--- config.mk ---
export PLATFORM = ihp-sg13g2
export DESIGN_NAME = pwm_rgb_driver
export DESIGN_NICKNAME = d
export VERILOG_FILES = /design/src/rtl/pwm_rgb_driver.sv
export SDC_FILE = /design/constraint.sdc
export NUM_CORES = 1
export LEC_CHECK = 0
export ABC_AREA = 1
export BUFFER_PORTS_ARGS = -buffer_cell sg13g2_buf_4
export CAP_MARGIN = 20
export CORE_MARGIN = 25
export CORE_UTILIZATION = 45
export CTS_BUF_LIST = sg13g2_buf_8 sg13g2_buf_16
export CTS_CLUSTER_DIAMETER = 40
export CTS_CLUSTER_SIZE = 4
export DETAILED_ROUTE_END_ITERATION = 10
export PLACE_DENSITY_LB_ADDON = 0.08
export SLEW_MARGIN = 20
export SYNTH_ARGS = -nofsm -noshare
export SYNTH_HDL_FRONTEND = slang
export SYNTH_SLANG_ARGS = --single-unit
--- constraint.sdc ---
create_clock -name clk -period 4.15 [get_ports clk]
set_clock_uncertainty 0.05 [all_clocks]
set_input_delay 0.415 -clock clk [delete_from_list [all_inputs] [get_ports clk]]
set_output_delay 0.415 -clock clk [all_outputs]
set_load 0.005 [all_outputs]
--- src/rtl/pwm_rgb_driver.sv ---
`default_nettype none
// ============================================================================
//  Module   : pwm_rgb_driver
//  Brief    : Three-channel PWM LED driver with period-aligned duty updates.
//  Revision : 1.0
// ============================================================================
module pwm_rgb_driver #(
    parameter int PWM_INTERVAL = 1200,
    parameter bit ACTIVE_LOW   = 1'b1,
    localparam int DW          = $clog2(PWM_INTERVAL)
) (
    input  logic          clk,
    input  logic          rst,
    input  logic          i_enable,
    input  logic          i_load,
    input  logic [DW-1:0] i_duty_r,
    input  logic [DW-1:0] i_duty_g,
    input  logic [DW-1:0] i_duty_b,
    output logic          o_led_r,
    output logic          o_led_g,
    output logic          o_led_b,
    output logic          o_period_start,
    output logic          o_update_ack,
    output logic          o_busy
);

    localparam logic [1:0] c_IDLE  = 2'd0;
    localparam logic [1:0] c_RUN   = 2'd1;
    localparam logic [1:0] c_DRAIN = 2'd2;

    // One extra bit so a clamped duty of PWM_INTERVAL fits even when it is a power of two.
    localparam int              c_AW   = DW + 1;
    localparam logic [DW-1:0]   c_LAST = DW'(PWM_INTERVAL - 1);
    localparam logic [c_AW-1:0] c_FULL = c_AW'(PWM_INTERVAL);
    localparam logic [2:0]      c_DARK = {3{ACTIVE_LOW}};

    logic [1:0]            r_state;
    logic [1:0]            w_next_state;
    logic [DW-1:0]         r_cnt;
    logic [DW-1:0]         w_next_cnt;
    logic [2:0][c_AW-1:0]  r_act;
    logic [2:0][c_AW-1:0]  r_pend;
    logic [2:0][c_AW-1:0]  w_duty_in;
    logic                  r_pend_valid;
    logic [2:0]            r_led;
    logic [2:0]            w_lit;
    logic                  r_period_start;
    logic                  r_update_ack;
    logic                  w_running;
    logic                  w_boundary;
    logic                  w_update;

    function automatic logic [c_AW-1:0] f_clamp(input logic [DW-1:0] d);
        return ({1'b0, d} >= c_FULL) ? c_FULL : {1'b0, d};
    endfunction

    assign w_duty_in[0] = f_clamp(i_duty_r);
    assign w_duty_in[1] = f_clamp(i_duty_g);
    assign w_duty_in[2] = f_clamp(i_duty_b);

    // ---------------- state register ----------------
    always_ff @(posedge clk or posedge rst) begin
        if (rst) begin
            r_state <= c_IDLE;
        end else begin
            r_state <= w_next_state;
        end
    end

    // ---------------- next-state logic ----------------
    // Dropping enable on the last cycle of a period already completes that
    // period, so RUN goes straight to IDLE rather than draining a whole new one.
    always_comb begin
        w_next_state = r_state;
        case (r_state)
            c_IDLE:  if (i_enable) w_next_state = c_RUN;
            c_RUN:   if (!i_enable) w_next_state = w_boundary ? c_IDLE : c_DRAIN;
            c_DRAIN: begin
                if (i_enable) begin
                    w_next_state = c_RUN;
                end else if (w_boundary) begin
                    w_next_state = c_IDLE;
                end
            end
            default: w_next_state = c_IDLE;
        endcase
    end

    // ---------------- state decode ----------------
    always_comb begin
        w_running  = (r_state == c_RUN) || (r_state == c_DRAIN);
        w_boundary = w_running && (r_cnt == c_LAST);
        w_update   = ((r_state == c_IDLE) && i_enable) || w_boundary;
        o_busy     = w_running;
    end

    always_comb begin
        w_next_cnt = r_cnt + 1'b1;
        if ((r_state == c_IDLE) || w_boundary || (w_next_state == c_IDLE)) begin
            w_next_cnt = '0;
        end
    end

    generate
        for (genvar gi = 0; gi < 3; gi++) begin : g_chan
            assign w_lit[gi] = w_running && ({1'b0, r_cnt} < r_act[gi]);
        end
    endgenerate

    // ---------------- datapath ----------------
    // Active duties only change on an update event, so a period never sees a mid-way change.
    always_ff @(posedge clk or posedge rst) begin
        if (rst) begin
            r_cnt          <= '0;
            r_act          <= '0;
            r_pend         <= '0;
            r_pend_valid   <= 1'b0;
            r_led          <= c_DARK;
            r_period_start <= 1'b0;
            r_update_ack   <= 1'b0;
        end else begin
            r_cnt          <= w_next_cnt;
            r_period_start <= (w_next_state == c_RUN) && (w_next_cnt == '0);
            r_update_ack   <= w_update && (i_load || r_pend_valid);
            r_led          <= w_lit ^ c_DARK;
            if (w_update) begin
                if (i_load) begin
                    r_act <= w_duty_in;
                end else if (r_pend_valid) begin
                    r_act <= r_pend;
                end
                r_pend_valid <= 1'b0;
            end else if (i_load) begin
                r_pend       <= w_duty_in;
                r_pend_valid <= 1'b1;
            end
        end
    end

    assign o_led_r        = r_led[0];
    assign o_led_g        = r_led[1];
    assign o_led_b        = r_led[2];
    assign o_period_start = r_period_start;
    assign o_update_ack   = r_update_ack;

endmodule
`default_nettype wire

After elaboration in Yosys (flattened, before gate mapping)
Cells that the tools add are included.
{ "word_totals": {"elab_cells": 58, "reg_bits": 91, "output_inout_bits": 6} }
{ "op_classes": {"order_cmp": 6, "n_addsub": 1, "n_reduce_logical": 19, "eq_ne": 4, "bitwise_logic": 2, "mux": 14} }
{ "ops": {"columns": ["operator", "count"], "rows": [
  ["$mux 36", 2],
  ["$mux 11", 4],
  ["$lt 11x12->1", 3],
  ["$ge 11x11->1 const B", 3],
  ["$add 11x1->11 const B", 1],
  ["$eq 11x11->1 const B", 1],
  ["$logic_not 11->1", 1],
  ["$mux 2", 5],
  ["$logic_and 1x1->1", 7],
  ["$pmux 2 s3", 1],
  ["$logic_or 1x1->1", 5],
  ["$eq 2x1->1 const B", 2],
  ["$logic_not 2->1", 2],
  ["$reduce_and 2->1", 2],
  ["$reduce_bool 2->1", 2],
  ["$not 3->3", 1],
  ["$eq 2x2->1 const B", 1],
  ["$mux 1", 2],
  ["$not 1->1", 1]
]} }

Longest topological paths before layout
Gate-level depths: netlist (run 1).
{ "logic_depth": {"ltp_word": 11, "ltp_mapped": 13, "ltp_nobuf": 13} }

Worst setup path before layout (run 1)
No wires, ideal clock.
{ "synth_path": {"path_kind": "input -> register", "from": "input port i_enable", "to": "register r_act[34] (netlist bit)", "t_required_ps": 3978, "n_path_buf": 3, "setup_ps": 122, "slack_ps": 2894, "stages": 8, "arrival_time_ps": 1084, "path_cell_list": "inv_1 > nor3_1 > nand2b_2 > buf_8 > o21ai_1 > buf_4 > buf_8 > mux2_1"} }
{ "synth_via": {"elab_chain_cells": 3} }
{ "synth_lines": {"columns": ["item", "line_no", "source"], "rows": [
  ["start: declaration", "14", "input logic i_enable,"],
  ["$logic_and 1x1->1", "93", "w_update = ((r_state == c_IDLE) && i_enable) || w_boundary;"],
  ["$logic_or 1x1->1", "93", null],
  ["$reduce_and 2->1 (no line)", null, null],
  ["end signal: assignment", "128", "r_act <= w_duty_in;"],
  ["end signal: assignment", "130", "r_act <= r_pend;"],
  ["end: declaration", "41", "logic [2:0][c_AW-1:0] r_act;"]
]} }
No other way between the ends.
A chain may end at the register's enable or synchronous reset.

Worst setup path in the final report (run 1)
{ "layout_path": {"from": "register r_cnt[1]", "to": "register r_act[0] (netlist bit)"} }
{ "layout_via": {"elab_chain_cells": 4} }
{ "layout_lines": {"columns": ["item", "line_no", "source"], "rows": [
  ["start: declaration", "39", "logic [DW-1:0] r_cnt;"],
  ["start signal: assignment", "122", "r_cnt <= w_next_cnt;"],
  ["$eq 11x11->1", "92", "w_boundary = w_running && (r_cnt == c_LAST);"],
  ["$logic_and 1x1->1", "92", null],
  ["$logic_or 1x1->1", "93", null],
  ["$reduce_and 2->1 (no line)", null, null]
]} }
No other way between the ends.

==> results of run 1 <==
## area by class of cell
class | instances | area, um^2
multi-input combinational | 347 | 3140
clock buffer | 17 | 749
timing repair buffer | 83 | 909
clock inverter | 11 | 59.9
fill | 963 | 7700
sequential | 85 | 4160
inverter | 67 | 370
## state kept, by name, indices dropped and copies added, names as in the netlist
| register | cells |
|---|---|
| r_act | 33 |
| r_pend_valid | 1 |
| o_update_ack | 1 |
| o_period_start | 1 |
| r_pend | 33 |
| r_led | 3 |
| r_cnt | 11 |
| r_state | 2 |
## layout by cell type (no fill, tap or decap), types with 2 or more instances in the layout
cell type / instances
a21oi_1: 53
buf_16: 16
inv_1: 75
nor2_1: 47
nand2_2: 2
inv_2: 3
nor2_2: 4
nor3_2: 2
mux2_1: 13
buf_4: 42
dfrbpq_1: 85
nand2_1: 100
nand2b_1: 6
nand4_1: 2
nor2b_1: 2
nor3_1: 7
xnor2_1: 4
a22oi_1: 37
buf_1: 40
a21o_1: 2
nand3_1: 35
o21ai_1: 28
## metrics by stage
step	setup slack, ns	area (um^2)	utilization
after floorplan	2.01	8030	-
after detailed placement	2.22	8580	0.502
after CTS	2.27	9390	0.549
after global routing	2.07	9390	0.549
after global placement	2.29	8580	0.502
final	2.28	9390	0.549
## worst max-delay path, cell delays in order (launching register included)
cell and delay, ns:
dfrbpq_1 0.27, nand2_2 0.11, nor2_2 0.09, nand2_2 0.08, nor2_2 0.09, nand2_1 0.07
nand2b_2 0.13, o21ai_1 0.22, buf_1 0.18, buf_1 0.14, buf_1 0.15, a21oi_1 0.10
a22oi_1 0.07
## where the power goes
part	internal (mW)	switching, mW
Clock	0.585	0.264
Combinational	0.122	0.159
Sequential	1.29	0.0589
## layer usage
metal	track usage	share of wire	vias to the layer above
Metal5	0	0	-
Metal4	0.000399	0.023	0
Metal3	0.111	0.49	73
Metal2	0.144	0.49	1666
Metal1	-	-	1957
## worst paths after layout
| path | slack, ns | start | to |
|---|---|---|---|
| worst max-delay path | 2.28 | r_cnt[1] | r_act[0] |
| worst min-delay path | 0.20 | i_enable | r_state[1] |
| worst max register to register | 2.28 | r_cnt[1] | r_act[0] |
| worst min register to register | 0.25 | r_pend[20] | r_pend[20] |
| max in group asynchronous | 2.56 | rst | r_cnt[1] |
| min in group asynchronous | 0.42 | rst | r_pend[10] |
## cells by family after synthesis
kind of cell,count (synthesis),synth area share
AO/OA/AOI/OAI,120,0.145
buffers and inverters,95,0.0905
flip-flops,85,0.519
multiplexers,13,0.0294
XOR/XNOR,5,0.00905
AND/OR/NAND/NOR,209,0.207
==> results.toml, run 1 <==
[floorplan]
die_w_um = 184
die_area_um2 = 33700
tap_cells = 0
core_um2 = 17100
io_pins = 43
die_height_um = 184
rows = 34
initial_core_util = 0.470

[clocking]
holdBufCountCts = 0
clk_pin_slew_ns = 0.03
cts_tree = "built"
cts-resized-gates = 0
clockBufferDepth = 2
clock_latency_ns = 0.30
clock-sinks = 85
numCtsBuffers = 17
postCtsSetupRepairBufs = 0
cts-root-buf = "buf_8"
htree_num_levels = 4

[timing]
setup_viol = 0
worstMarginPinSlew_ns = 0.377
finalSetupTns_ns = 0
slew_headroom = 0.850
fanout_violations = 1
slew_violations = 0
fmax_mhz = 534
fin_hold_ws_ns = 0.200
fin_crit_sh = 0.452
final_hold_viol_count = 0
rsz0062_at_grt = "false"
fin_crit_ns = 1.87

[drt]
vias = 3696
wl_metal3_mm = 7.19
first_iter_violations = 175
drc = 0
dr.pass1.iters = 4
final_antenna_net_count = 0
metal4_length_um = 335
wire_per_inst_um = 24.3
wl_metal2_mm = 7.28
postRouteWirelength_mm = 14.8
vias_per_cell = 6.06

[global_route]
grt_antenna_before_repair = 0
grt_pass1_wl_mm = 24.4
grt_util_all_layers = 0.0631
first_global_vias = 3905
grt_max_degree = 17
grt-ovfl-total = 0

[hold_path]
min_path_cells = 2
hp-class = "in2reg"

[logic_synthesis]
avgSynthCellArea_um2 = 15.2
synth.cell_area_um2 = 8030
yosys_warnings = 1
synth.top_cells.by_area = "dfrbpq_1 (52%), nand2_1 (9.0%), a21oi_1 (6.0%), a22oi_1 (5.0%), inv_1 (4.3%)"
ys_seq_area_frac = 0.519
synth_top_area_share = 0.519
synth_most_common_cell = "nand2_1"
syn_nets = 564
syn_inst = 527
synth_seq_cells = 85
synth_cell_types = 26
synth_common_cells = "nand2_1 (100), dfrbpq_1 (85), inv_1 (64)"
yosysTopAreaCell = "dfrbpq_1"
synth_flop_cell = "dfrbpq_1"

[setup_path]
reg2regPathDepth = 12
critical_path.startpoint_type = "flip-flop"
required_ns = 4.27
arrival_ns = 2.00
critPathMaxFanout = 8
worstSetupPathType = "reg2reg"
end_kind = "flip-flop"

[cells_and_area]
drive_gt1_frac = 0.118
antenna_cells = 0
area_growth_pct = 17.0
nNetsFinal = 638
fin_cells = 610

[placement]
numPortBuffers = 42
place.gp.congestion = 0.480
hpwlAfterDp_mm = 11.6
dp.cells = 582

[status]
failed_checks = "fanout limit"
outcome = "finished, violations left"

[pwr]
leakagePower_nw = 538
power_per_cell_area_nw_per_um2 = 265
finalPower_mw = 2.48
max-vdd-ir-drop_mv = 2.44

[job]
max_cap_viol_count = 0
Note: power is estimated with default switching activity, not from simulation.
==> run 2, diff against run 1 <==
==> constraint.sdc (replaced) <==
create_clock -name clk -period 1.55 [get_ports clk]
set_clock_uncertainty 0.05 [all_clocks]
set_input_delay 0.155 -clock clk [delete_from_list [all_inputs] [get_ports clk]]
set_output_delay 0.155 -clock clk [all_outputs]
set_load 0.005 [all_outputs]
==> results.toml, run 2 (synthesis results as in run 1) <==
[status]
outcome = "finished, violations left"
failed_checks = "fanout limit"

[timing]
rsz0062_at_grt = "false"
worstMarginPinSlew_ns = 0.243
fanout_violations = 1
final_hold_viol_count = 0
slew_violations = 0
fin_crit_ns = 1.39
fin_crit_sh = 0.896
fmax_mhz = 720
setup_viol = 0
slew_headroom = 0.903
finalSetupTns_ns = 0

[setup_path]
critPathMaxFanout = 8
end_kind = "flip-flop"
required_ns = 1.67
arrival_ns = 1.51
critical_path.startpoint_type = "flip-flop"
worstSetupPathType = "reg2reg"

[placement]
place.gp.congestion = 0.484
hpwlAfterDp_mm = 12.0
placed_area_um2 = 8760
numPortBuffers = 42

[cells_and_area]
final_common_cell = "nand2_1"
top_regs = "r_act (33), r_pend (33), r_cnt (11)"
design_area_um2 = 9960
final_cell_mix = "nand2_1 (100), dfrbpq_1 (84), inv_1 (74), a21oi_1 (53), buf_4 (50)"
antenna_cells = 0
nNetsFinal = 678
drive_gt1_frac = 0.132
area_growth_pct = 24.2

[drt]
first_iter_violations = 204
wl_metal2_mm = 7.64
vias_per_cell = 5.87
dr.pass1.iters = 4
drc = 0
wire_per_inst_um = 23.6
metal4_length_um = 252
wl_metal3_mm = 7.42
vias = 3816
final_antenna_net_count = 0
postRouteWirelength_mm = 15.3

[hold_path]
hp-class = "in2async"

[global_route]
grt-ovfl-total = 0
first_global_vias = 3987
grt_antenna_before_repair = 0
grt_max_degree = 17
grt_pass1_wl_mm = 24.8
grt_util_all_layers = 0.0643

[clocking]
numCtsBuffers = 17
clk_pin_slew_ns = 0.03
cts-root-buf = "buf_8"
clockBufferDepth = 2
clock_latency_ns = 0.30
htree_num_levels = 4
cts_tree = "built"
clock-sinks = 85
postCtsSetupRepairBufs = 0

[floorplan]
die_w_um = 184
tap_cells = 0
die_height_um = 184
die_area_um2 = 33700
io_pins = 43
core_um2 = 17100
initial_core_util = 0.470
rows = 34

[pwr]
power_per_cell_area_nw_per_um2 = 672
power.share.sequential = 0.539
leakagePower_nw = 512
clockPowerShare = 0.336
intPower_mw = 5.41
p_sw_mw = 1.28
p_sw_frac = 0.192
max-vdd-ir-drop_mv = 13.0
pwr-share-comb = 0.124

[job]
max_cap_viol_count = 0
[run 2: repair_timing]
action / CTS / global route
resized for setup: 0 / 2
hold endpoints to repair: 32 / 1
setup endpoints to repair: 0 / 1
hold buffers: 23 / 1
[run 2: worst paths after layout]
path / slack, ns / to / depth (start not counted) / from
worst max-delay path: 0.16 / r_act[30] / 11 / r_cnt[0]
worst min-delay path: 0.06 / r_pend[32] / 2 / rst
worst min register to register: 0.24 / r_pend[21] / 2 / r_pend[21]
min in group clk: 0.08 / r_act[30] / 4 / i_duty_b[6]
max in group asynchronous: 0.89 / r_act[27] / 4 / rst
worst max register to register: 0.16 / r_act[30] / 11 / r_cnt[0]
[run 2: layout make-up]
| type | instances | area, um^2 |
|---|---|---|
| Clock inverter | 11 | 59.9 |
| Timing Repair Buffer | 123 | 1480 |
| Sequential cell | 85 | 4170 |
| Clock buffer | 17 | 749 |
| Fill cell | 929 | 7120 |
| Inverter | 67 | 372 |
| Multi-Input combinational cell | 347 | 3140 |
[run 2: routing by layer]
metal   global-route usage  up-vias  share of wire
Metal5                   0        -              0
Metal4                   0        0          0.016
Metal3               0.111       55           0.48
Metal2               0.150     1713           0.50
Metal1                   -     2048              -
[run 2: power groups by stage]
stage	Clock (mW)	Sequential [mW]	Combinational [mW]
finish	2.25	3.61	0.834
global route	2.38	3.64	0.956
CTS	2.28	3.61	0.838
detailed placement	0	3.64	0.793
global placement	0	3.63	0.780
floorplan	0	3.59	0.573
[run 2: metrics by stage]
step,hold slack [ns],total power [mW],setup slack (ns),instances,util
global route,0.0352,6.98,0.0108,650,0.583
floorplan,0.161,4.16,0.298,527,-
CTS,0.00425,6.73,0.134,649,0.582
finish,0.0584,6.70,0.162,650,0.583
global placement,0.228,4.41,0.182,598,0.512
detailed placement,0.233,4.43,0.151,598,0.512
[run 2: worst max-delay path, stage by stage, from the launching register on]
cell and delay [ns]:
dfrbpq_2 0.22, nand2_2 0.08, nor2_2 0.09, nand2_2 0.09, nor2_2 0.09, nand2_1 0.07, nand2b_2 0.06, o21ai_1 0.11
buf_1 0.11, buf_1 0.14, a21oi_1 0.09, a22oi_1 0.06
==> run 3, diff against run 2 <==
--- a/config.mk
+++ b/config.mk
@@ -8,8 +8,10 @@
 export ABC_AREA = 1
 export BUFFER_PORTS_ARGS = -buffer_cell sg13g2_buf_4
 export CAP_MARGIN = 20
+export CELL_PAD_IN_SITES_DETAIL_PLACEMENT = 1
+export CELL_PAD_IN_SITES_GLOBAL_PLACEMENT = 1
 export CORE_MARGIN = 25
-export CORE_UTILIZATION = 45
+export CORE_UTILIZATION = 42
 export CTS_BUF_LIST = sg13g2_buf_8 sg13g2_buf_16
 export CTS_CLUSTER_DIAMETER = 40
 export CTS_CLUSTER_SIZE = 4
==> results.toml, run 3 (synthesis results as in run 1) <==
[status]
outcome = "finished, violations left"
failed_checks = "fanout limit"

[hold_path]
worstHoldEndpoint = "r_act[30]"
hold_start = "i_load"
min_path_cells = 3
hp-class = "in2reg"

[clocking]
clock-sinks = 85
cts-root-buf = "buf_8"
clock_latency_ns = 0.30
clockBufferDepth = 2
numCtsBuffers = 17
cts_tree = "built"
htree_num_levels = 4
clk_pin_slew_ns = 0.03

[floorplan]
initial_core_util = 0.428
die_height_um = 188
rows = 36
die_w_um = 188
die_area_um2 = 35400
io_pins = 43
core_um2 = 18700
tap_cells = 0

[placement]
dp.cells = 595
numPortBuffers = 42
hpwlAfterDp_mm = 13.3
place.gp.congestion = 0.480

[setup_path]
critical_path.startpoint_type = "flip-flop"
rrSetupSlack_ns = 0.14
cp-startpoint = "r_cnt[3]"
worstSetupPathType = "reg2reg"
reg2regPathDepth = 10
arrival_ns = 1.53
critPathMaxFanout = 5
required_ns = 1.67
r2r-start = "r_cnt[3]"
r2r_end = "o_period_start"
end_kind = "flip-flop"

[drt]
vias = 3836
wl_metal2_mm = 8.90
metal4_length_um = 132
vias_per_cell = 5.90
postRouteWirelength_mm = 17.1
dr.pass1.iters = 4
wl_metal3_mm = 8.03
final_antenna_net_count = 0
drc = 0
wire_per_inst_um = 26.3
first_iter_violations = 156

[timing]
fanout_violations = 1
final_hold_viol_count = 0
fin_crit_sh = 0.909
setup_viol = 0
slew_violations = 0
fmax_mhz = 710
worstMarginPinSlew_ns = 0.239
finalSetupTns_ns = 0
fin_crit_ns = 1.41
slew_headroom = 0.905
rsz0062_at_grt = "true"
fin_hold_ws_ns = 0.0222

[global_route]
grtUsagemetal2 = 0.159
first_global_vias = 4232
busiest_layer = "Metal2"
grt_pass1_wl_mm = 27.4
grt_max_degree = 17
grtUsagemetal4 = 0
use_metal3 = 0.112
grt_util_all_layers = 0.0666
grt_antenna_before_repair = 0
grt-ovfl-total = 0

[cells_and_area]
drive_gt1_frac = 0.131
fin_cells = 650
final_cell_mix = "nand2_1 (100), dfrbpq_1 (85), inv_1 (73), a21oi_1 (53), nor2_1 (47)"
area_growth_pct = 24.5
final_common_cell = "nand2_1"
multi_input_area_um2 = 3140
final-seq-area_um2 = 4160
nNetsFinal = 678
nFillCells = 1265
top_regs = "r_act (33), r_pend (33), r_cnt (11)"
antenna_cells = 0

[pwr]
max-vdd-ir-drop_mv = 9.06
finalPower_mw = 6.75
power_per_cell_area_nw_per_um2 = 676
leakagePower_nw = 555

[job]
max_cap_viol_count = 0
-- run 3: what timing repair did --
item | 4_1_cts | 5_1_grt
setup buffers | 0 | 3
hold endpoints to repair | 33 | 1
hold buffers | 23 | 1
resized for setup | 0 | 2
endpoints found under the setup margin | 0 | 26
-- run 3: cell type report --
type	count	share of cell area
Timing Repair Buffer	123	0.151
Multi-Input combinational cell	347	0.314
Inverter	67	0.0374
Clock inverter	11	0.00599
Clock buffer	17	0.0750
Sequential cell	85	0.417
-- run 3: worst max-delay path: stages (launching register included) --
cell	delay [ns]
dfrbpq_1	0.24
inv_2	0.09
nor3_2	0.17
nand3_1	0.20
nor3_2	0.16
inv_1	0.08
nand2_1	0.05
inv_1	0.04
nor2_1	0.06
nand3_1	0.08
nor2b_1	0.06
-- run 3: metrics by stage --
stage | setup WS (ns) | area, um^2 | utilization
6_report | 0.142 | 9990 | 0.533
3_3_place_gp | 0.119 | 8760 | 0.467
2_1_floorplan | 0.298 | 8030 | -
5_1_grt | -0.0549 | 9990 | 0.533
4_1_cts | 0.0652 | 9950 | 0.531
3_5_place_dp | 0.0868 | 8760 | 0.467
-- run 3: routing by layer --
layer | vias up | share of wire
Metal5 | - | 0
Metal4 | 0 | 0.0077
Metal3 | 32 | 0.47
Metal2 | 1751 | 0.52
Metal1 | 2053 | -
-- run 3: worst max path at each step --
| stage | cells after the start | end |
|---|---|---|
| floorplan | 12 | r_act[34] |
| global placement | 8 | o_period_start |
| detailed placement | 13 | r_pend[26] |
| CTS | 13 | r_pend[26] |
| global route | 10 | o_period_start |
| finish | 10 | o_period_start |
-- run 3: power breakdown --
group          internal (mW)  total (mW)  switching (mW)
clock network           1.57        2.29           0.720
registers               3.46        3.61           0.143
logic                  0.389       0.863           0.474
